## config.mk

```make
export PLATFORM = ihp-sg13g2
export DESIGN_NAME = mac_operand_sequencer
export DESIGN_NICKNAME = d
export VERILOG_FILES = /design/src/rtl/polyphase_pkg.sv /design/src/rtl/tap_delay_line.sv /design/src/rtl/mac_operand_sequencer.sv
export SDC_FILE = /design/constraint.sdc
export NUM_CORES = 2
export LEC_CHECK = 0
export BUFFER_PORTS_ARGS = -buffer_cell sg13g2_buf_2
export CAP_MARGIN = 25
export CORE_MARGIN = 20
export CORE_UTILIZATION = 45
export DETAILED_ROUTE_END_ITERATION = 7
export PLACE_DENSITY_LB_ADDON = 0.25
export SYNTH_ARGS = -nofsm -noshare
export SYNTH_HDL_FRONTEND = slang
export SYNTH_SLANG_ARGS = --single-unit
```

## constraint.sdc

```tcl
create_clock -name clk -period 16.8 [get_ports clk]
set_clock_uncertainty 0.1 [all_clocks]
set_input_delay 0.84 -clock clk [delete_from_list [all_inputs] [get_ports clk]]
set_output_delay 0.84 -clock clk [all_outputs]
set_load 0.02 [all_outputs]
```

## src/rtl/polyphase_pkg.sv

```systemverilog
// -----------------------------------------------------------------------------
// polyphase_pkg
// Shared definitions for the decimating folded-FIR operand sequencer:
//   state_e      - sequencer FSM states (FILL, ISSUE, WAIT, OUTPUT)
//   folded_taps  - number of folded taps T = (N+1)/2 for an odd filter length N
// -----------------------------------------------------------------------------
package polyphase_pkg;

   typedef enum logic [1:0] {
      ST_FILL   = 2'd0,
      ST_ISSUE  = 2'd1,
      ST_WAIT   = 2'd2,
      ST_OUTPUT = 2'd3
   } state_e;

   // A symmetric odd-length filter folds into (N-1)/2 pairs plus the centre tap.
   function automatic int folded_taps(input int n);
      return (n + 1) / 2;
   endfunction

endpackage

```

## src/rtl/tap_delay_line.sv

```systemverilog
// -----------------------------------------------------------------------------
// tap_delay_line
// N-entry sample shift register with two independent parallel read ports.
// Entry 0 holds the newest sample, entry N-1 the oldest.
// Ports:
//   clk, reset            - clock, asynchronous active-high reset
//   shift_en              - push din into entry 0 and age every other entry
//   din         [W-1:0]   - sample to push
//   rd_addr_a/b [AW-1:0]  - read indices
//   rd_data_a/b [W-1:0]   - entries at those indices
// -----------------------------------------------------------------------------
module tap_delay_line #(
   parameter int W  = 16,
   parameter int N  = 31,
   localparam int AW = $clog2(N)
) (
   input  logic          clk,
   input  logic          reset,
   input  logic          shift_en,
   input  logic [W-1:0]  din,
   input  logic [AW-1:0] rd_addr_a,
   input  logic [AW-1:0] rd_addr_b,
   output logic [W-1:0]  rd_data_a,
   output logic [W-1:0]  rd_data_b
);

   logic [W-1:0] x_q [N];
   logic [W-1:0] x_d [N];

   // NOTE: every always_comb output gets a default before any condition, so no path can infer a latch.
   always_comb begin
      x_d = x_q;
      if (shift_en) begin
         x_d[0] = din;
         for (int i = 1; i < N; i++) begin
            x_d[i] = x_q[i-1];
         end
      end
   end

   // NOTE: this array is reset on purpose: the first outputs after reset must see a zero sample history, not stale data.
   // NOTE: state registers use non-blocking assignments so every flop samples pre-edge values.
   always_ff @(posedge clk or posedge reset) begin
      if (reset) begin
         for (int i = 0; i < N; i++) begin
            x_q[i] <= '0;
         end
      end else begin
         x_q <= x_d;
      end
   end

   assign rd_data_a = x_q[rd_addr_a];
   assign rd_data_b = x_q[rd_addr_b];

endmodule

```

## src/rtl/mac_operand_sequencer.sv

```systemverilog
// -----------------------------------------------------------------------------
// mac_operand_sequencer
// Feeds an external multiply-accumulate unit computing (s1+s2)*s3+s4 to realise
// a symmetric (folded) N-tap FIR filter decimating by M.  For every M accepted
// samples it issues T = (N+1)/2 MAC operations, chaining each result into the
// next as the accumulator, and emits the final sum as y_data.
// Ports:
//   clk, reset                    - clock, asynchronous active-high reset
//   sample_in/valid, sample_ready - sample input handshake
//   coef_we/addr/data             - coefficient write port (any state)
//   valid_in, signal_1..4         - operand set to the MAC, held until valid_out
//   valid_out, data_out           - MAC result handshake
//   y_valid, y_data               - one-cycle filtered output strobe
//   error                         - sticky flag: a MAC operation timed out
// -----------------------------------------------------------------------------
module mac_operand_sequencer
   import polyphase_pkg::*;
#(
   parameter int SAMPLE_WIDTH = 16,
   parameter int N            = 31,
   parameter int M            = 2,
   parameter int TIMEOUT      = 64,
   localparam int T           = folded_taps(N),
   localparam int CW          = $clog2(T)
) (
   input  logic                    clk,
   input  logic                    reset,
   input  logic [SAMPLE_WIDTH-1:0] sample_in,
   input  logic                    sample_valid,
   output logic                    sample_ready,
   input  logic                    coef_we,
   input  logic [CW-1:0]           coef_addr,
   input  logic [SAMPLE_WIDTH-1:0] coef_data,
   output logic                    valid_in,
   output logic [SAMPLE_WIDTH-1:0] signal_1,
   output logic [SAMPLE_WIDTH-1:0] signal_2,
   output logic [SAMPLE_WIDTH-1:0] signal_3,
   output logic [SAMPLE_WIDTH-1:0] signal_4,
   input  logic                    valid_out,
   input  logic [SAMPLE_WIDTH-1:0] data_out,
   output logic                    y_valid,
   output logic [SAMPLE_WIDTH-1:0] y_data,
   output logic                    error
);

   localparam int W  = SAMPLE_WIDTH;
   localparam int AW = $clog2(N);
   localparam int PW = (M > 1) ? $clog2(M) : 1;
   localparam int WW = $clog2(TIMEOUT + 1);

   state_e          state_q, state_d;
   logic [PW-1:0]   p_q, p_d;
   logic [CW-1:0]   k_q, k_d;
   logic [W-1:0]    acc_q, acc_d;
   logic [WW-1:0]   wait_q, wait_d;
   logic            valid_in_q, valid_in_d;
   logic [W-1:0]    signal_1_q, signal_1_d;
   logic [W-1:0]    signal_2_q, signal_2_d;
   logic [W-1:0]    signal_3_q, signal_3_d;
   logic [W-1:0]    signal_4_q, signal_4_d;
   logic            y_valid_q, y_valid_d;
   logic [W-1:0]    y_data_q, y_data_d;
   logic            error_q, error_d;
   logic [W-1:0]    coef_q [T];
   logic [W-1:0]    coef_d [T];

   logic            sample_accept;
   logic [W-1:0]    x_near, x_far;

   assign sample_ready  = (state_q == ST_FILL);
   assign sample_accept = sample_valid && sample_ready;

   // Folded pair for tap k is x[k] and its mirror x[N-1-k].
   tap_delay_line #(
      .W (W),
      .N (N)
   ) u_delay (
      .clk       (clk),
      .reset     (reset),
      .shift_en  (sample_accept),
      .din       (sample_in),
      .rd_addr_a (AW'(k_q)),
      .rd_addr_b (AW'(N - 1) - AW'(k_q)),
      .rd_data_a (x_near),
      .rd_data_b (x_far)
   );

   // Coefficient store: writable in any state; ISSUE reads coef_q, so a write
   // landing on the same edge is seen only by later taps.
   always_comb begin
      coef_d = coef_q;
      if (coef_we && ({1'b0, coef_addr} < (CW + 1)'(T))) begin
         coef_d[coef_addr] = coef_data;
      end
   end

   always_comb begin
      state_d    = state_q;
      p_d        = p_q;
      k_d        = k_q;
      acc_d      = acc_q;
      wait_d     = wait_q;
      valid_in_d = valid_in_q;
      signal_1_d = signal_1_q;
      signal_2_d = signal_2_q;
      signal_3_d = signal_3_q;
      signal_4_d = signal_4_q;
      y_valid_d  = 1'b0;
      y_data_d   = y_data_q;
      error_d    = error_q;

      case (state_q)
         ST_FILL: begin
            if (sample_accept) begin
               if (p_q == PW'(M - 1)) begin
                  p_d     = '0;
                  k_d     = '0;
                  acc_d   = '0;
                  state_d = ST_ISSUE;
               end else begin
                  p_d = p_q + PW'(1);
               end
            end
         end

         ST_ISSUE: begin
            signal_1_d = x_near;
            // The centre tap has no mirror partner; zero keeps it counted once.
            signal_2_d = (k_q == CW'(T - 1)) ? '0 : x_far;
            signal_3_d = coef_q[k_q];
            signal_4_d = acc_q;
            valid_in_d = 1'b1;
            wait_d     = '0;
            state_d    = ST_WAIT;
         end

         ST_WAIT: begin
            if (valid_out) begin
               acc_d      = data_out;
               valid_in_d = 1'b0;
               if (k_q == CW'(T - 1)) begin
                  y_valid_d = 1'b1;
                  y_data_d  = data_out;
                  state_d   = ST_OUTPUT;
               end else begin
                  k_d     = k_q + CW'(1);
                  state_d = ST_ISSUE;
               end
            end else if (wait_q == WW'(TIMEOUT - 1)) begin
               // MAC never answered: drop this output and resynchronise phase.
               error_d    = 1'b1;
               valid_in_d = 1'b0;
               p_d        = '0;
               state_d    = ST_FILL;
            end else begin
               wait_d = wait_q + WW'(1);
            end
         end

         ST_OUTPUT: begin
            state_d = ST_FILL;
         end

         default: begin
            state_d = ST_FILL;
         end
      endcase
   end

   always_ff @(posedge clk or posedge reset) begin
      if (reset) begin
         state_q    <= ST_FILL;
         p_q        <= '0;
         k_q        <= '0;
         acc_q      <= '0;
         wait_q     <= '0;
         valid_in_q <= 1'b0;
         signal_1_q <= '0;
         signal_2_q <= '0;
         signal_3_q <= '0;
         signal_4_q <= '0;
         y_valid_q  <= 1'b0;
         y_data_q   <= '0;
         error_q    <= 1'b0;
         for (int i = 0; i < T; i++) begin
            coef_q[i] <= '0;
         end
      end else begin
         state_q    <= state_d;
         p_q        <= p_d;
         k_q        <= k_d;
         acc_q      <= acc_d;
         wait_q     <= wait_d;
         valid_in_q <= valid_in_d;
         signal_1_q <= signal_1_d;
         signal_2_q <= signal_2_d;
         signal_3_q <= signal_3_d;
         signal_4_q <= signal_4_d;
         y_valid_q  <= y_valid_d;
         y_data_q   <= y_data_d;
         error_q    <= error_d;
         coef_q     <= coef_d;
      end
   end

   assign valid_in = valid_in_q;
   assign signal_1 = signal_1_q;
   assign signal_2 = signal_2_q;
   assign signal_3 = signal_3_q;
   assign signal_4 = signal_4_q;
   assign y_valid  = y_valid_q;
   assign y_data   = y_data_q;
   assign error    = error_q;

endmodule

```

==> summary.md <==
| Metric | Value |
|---|---|
| Grt total ovfl | `0` |
| Mapped Nets | `2755` |
| Hold_buf cts | `0` |
| Top Ports | `141` |
| Hold crit path type | `register to register` |
| PostCTS Resize Cnt | `0` |
| Synth top area share | `59.1%` |
| TAP cells | `0` |
| Clock latency on the worst-skew pair | `0.36 ns` |
| Final Critical Period | `3.09 ns` |
| Cells taking the most area after synthesis | `dfrbpq_1 (59%), mux2_1 (21%), mux4_1 (8.0%)` |
| CTS tree | `done` |
| CTS buffer count | `126` |
| Clk slew on worst S/H paths | `0.02 ns` |
| Die Y | `439 microns` |
| Initial antenna violation count | `0` |
| Synthesized netlist cell count | `2698` |
| Unique masters post-synth | `32` |
| Fillers | `8039` |
| Leading area contributor after synthesis | `dfrbpq_1` |
| CP startpoint kind | `input pin` |
| Fin. Hold Viols | `0` |
| RSZ-0062 raised after global routing | `false` |
| Critical path data required time | `16.87 ns` |
| Vias in the first global route | `25.0k` |
| Failing checks | `fanout limit` |
| Critical Path Fanout Max | `8` |
| Status | `finished, violations left` |
| Mapped Area | `71700 sq um` |
| Worst Tran Pin Value | `0.738 ns` |
| Clock Tree Buf Depth | `3` |
| Register area share after synthesis | `59.1%` |
| DP HPWL | `94.0 mm` |
| Synth warnings | `1` |
| CP Cell Sequence | `buf_2 -> inv_1 -> buf_1 -> buf_1 -> buf_1 -> buf_1 -> buf_1 -> buf_1 -> buf_1 -> buf_1 -> buf_1 -> buf_1` |
| Final wirelength | `127 mm` |
| DRC | `0` |
| Leak Pwr | `5480 nW` |
| Starting Density | `45.7%` |
| Final nets | `3202` |
| I/O Buffers | `140` |
| Slowest cell on the critical path | `buf_1` |
| Max_cap viols | `0` |
| WL per Instance | `40.2 microns` |
| Most used cell, CP | `buf_1` |
| Delay of the slowest critical-path stage | `0.26 ns` |
| Diode count | `0` |
| Avg Cell Area, Syn | `26.6 sq um` |
| First-pass GRT wire length | `192 mm` |
| Core area | `157000 sq um` |
| Post-detailed-route count of antenna-violating nets | `0` |
| P&R area growth vs syn | `9.88%` |
| Drt pass-1 iters | `4` |
| Via-to-Cell Ratio | `7.16` |
| Share of cells above drive strength 1 | `8.86%` |
| Number of H-tree levels | `4` |
| Pwr dens | `91.2 nW/um^2` |
| Via count | `22.5k` |
| CTS sink count | `865` |
| Fmax achieved | `0.323 GHz` |
| Die Footprint | `193000 sq um` |
| Final Slew Violations | `0` |
| Total negative setup slack | `0 ns` |
| Initial DRC Count | `979` |
| Setup violations, final | `0` |
| GP Congestion | `0.478` |
| Worst setup EP type | `async pin` |
| Root buffer cell | `buf_16` |
| Max-fanout violation count | `1` |
| Post-synthesis register bit count | `865` |
| Slew HR | `70.6%` |
| Maximum VDD drop | `0.00152 V` |
| Setup repair bufs after CTS | `0` |
| Period utilization | `18.4%` |
| WS Path Type | `input pin to async pin` |
| Largest net degree at the start of global routing | `17` |
| GRT Total Usage | `8.41%` |
| Hold Slack | `0.182 ns` |
| Width of the die | `439 microns` |
| Worst Path Arrival | `3.17 ns` |
| Row count | `104` |
report_power, final:
part | total [mW] | switching [mW] | internal (mW)
clock | 1.72 | 0.591 | 1.12
sequential | 3.89 | 0.266 | 3.62
combinational | 1.58 | 0.654 | 0.922
placed cells by master, fill, tap and decap left out, types with 30 or more instances in the layout:
| cell type | n |
|---|---|
| nand2_1 | 72 |
| buf_2 | 140 |
| nor2_1 | 48 |
| o21ai_1 | 164 |
| nand2b_1 | 45 |
| buf_1 | 423 |
| buf_16 | 130 |
| mux2_1 | 822 |
| a22oi_1 | 48 |
| mux4_1 | 151 |
| and2_1 | 30 |
| a21oi_1 | 54 |
| dfrbpq_1 | 865 |
| inv_1 | 49 |
critical path, delay by kind of cell:
family	cells	cell delay (ns)
buffers and inverters	12	2.31
path summary, 6_finish.rpt:
| path | startpoint | end | slack, ns | cells past startpoint |
|---|---|---|---|---|
| min | signal_4[7]$_DFFE_PP0P_ | signal_4[7]$_DFFE_PP0P_ | 0.18 | 2 |
| max in group clk | k_q[0]$_DFFE_PP0P_ | signal_3[4]$_DFFE_PP0P_ | 13.79 | 10 |
| max reg2reg | k_q[0]$_DFFE_PP0P_ | signal_3[4]$_DFFE_PP0P_ | 13.79 | 10 |
| min reg2reg | signal_4[7]$_DFFE_PP0P_ | signal_4[7]$_DFFE_PP0P_ | 0.18 | 2 |
| min in group asynchronous | reset | u_delay.x_q[474]$_DFFE_PP0P_ | 0.70 | 2 |
| max | reset | coef_q[23]$_DFFE_PP0P_ | 13.71 | 12 |
layer usage:
layer,vias up,routed length [microns],global-route usage (%)
Metal5,-,0,0
Metal4,0,910,0
Metal3,187,61000,14.8
Metal2,10800,64700,19.2
Metal1,11500,-,-
registers in the layout, indices dropped and copies added, names as in the netlist, 2 cells and up:
| register | cells |
|---|---|
| signal_3 | 16 |
| signal_2 | 16 |
| signal_4 | 16 |
| coef_q | 256 |
| u_delay.x_q | 496 |
| signal_1 | 16 |
| y_data | 16 |
| wait_q | 7 |
| state_q | 2 |
| acc_q | 16 |
| k_q | 4 |
metrics by stage:
step / instances / setup slack (ns) / instance area, sq um / power, mW / util, %
floorplan: 2698 / 1.16 / 71700 / 5.31 / -
global placement: 3017 / 13.37 / 72900 / 5.46 / 46.5
detailed placement: 3017 / 13.28 / 72900 / 5.50 / 46.5
CTS: 3148 / 13.73 / 78800 / 7.22 / 50.2
global route: 3148 / 13.56 / 78800 / 7.44 / 50.2
finish: 3148 / 13.71 / 78800 / 7.18 / 50.2
logic make-up after synthesis:
group / count (synthesis) / share of synthesized area, %
simple gates: 272 / 3.24
buf+inv: 293 / 4.78
xor+xnor: 1 / 0.0203
compound gates: 294 / 4.01
mux: 973 / 28.8
flops: 865 / 59.1
synthesized netlist by cell type:
cell type	n
a21o_1	17
a21oi_1	54
a221oi_1	11
a22oi_1	48
and2_1	30
and2_2	1
and4_1	1
buf_1	55
buf_2	74
buf_4	69
buf_8	46
dfrbpq_1	865
inv_1	48
inv_2	1
mux2_1	822
mux4_1	151
nand2_1	72
nand2_2	2
nand2b_1	45
nand2b_2	3
nand3_1	28
nand3b_1	4
nand4_1	1
nor2_1	48
nor2_2	2
nor2b_1	8
nor3_1	11
nor4_1	4
o21ai_1	164
or2_1	8
or3_1	4
xnor2_1	1
cell type report:
class	instances	area, sq um	area share [%]
repair buffers	563	4340	5.51
multi-input cells	1540	25900	32.9
clock buffers	130	5900	7.49
flip-flops and latches	865	42400	53.8
inverters	49	269	0.341
clock inverters	1	5.44	0.00691
Power figures use the tool's default switching activity.
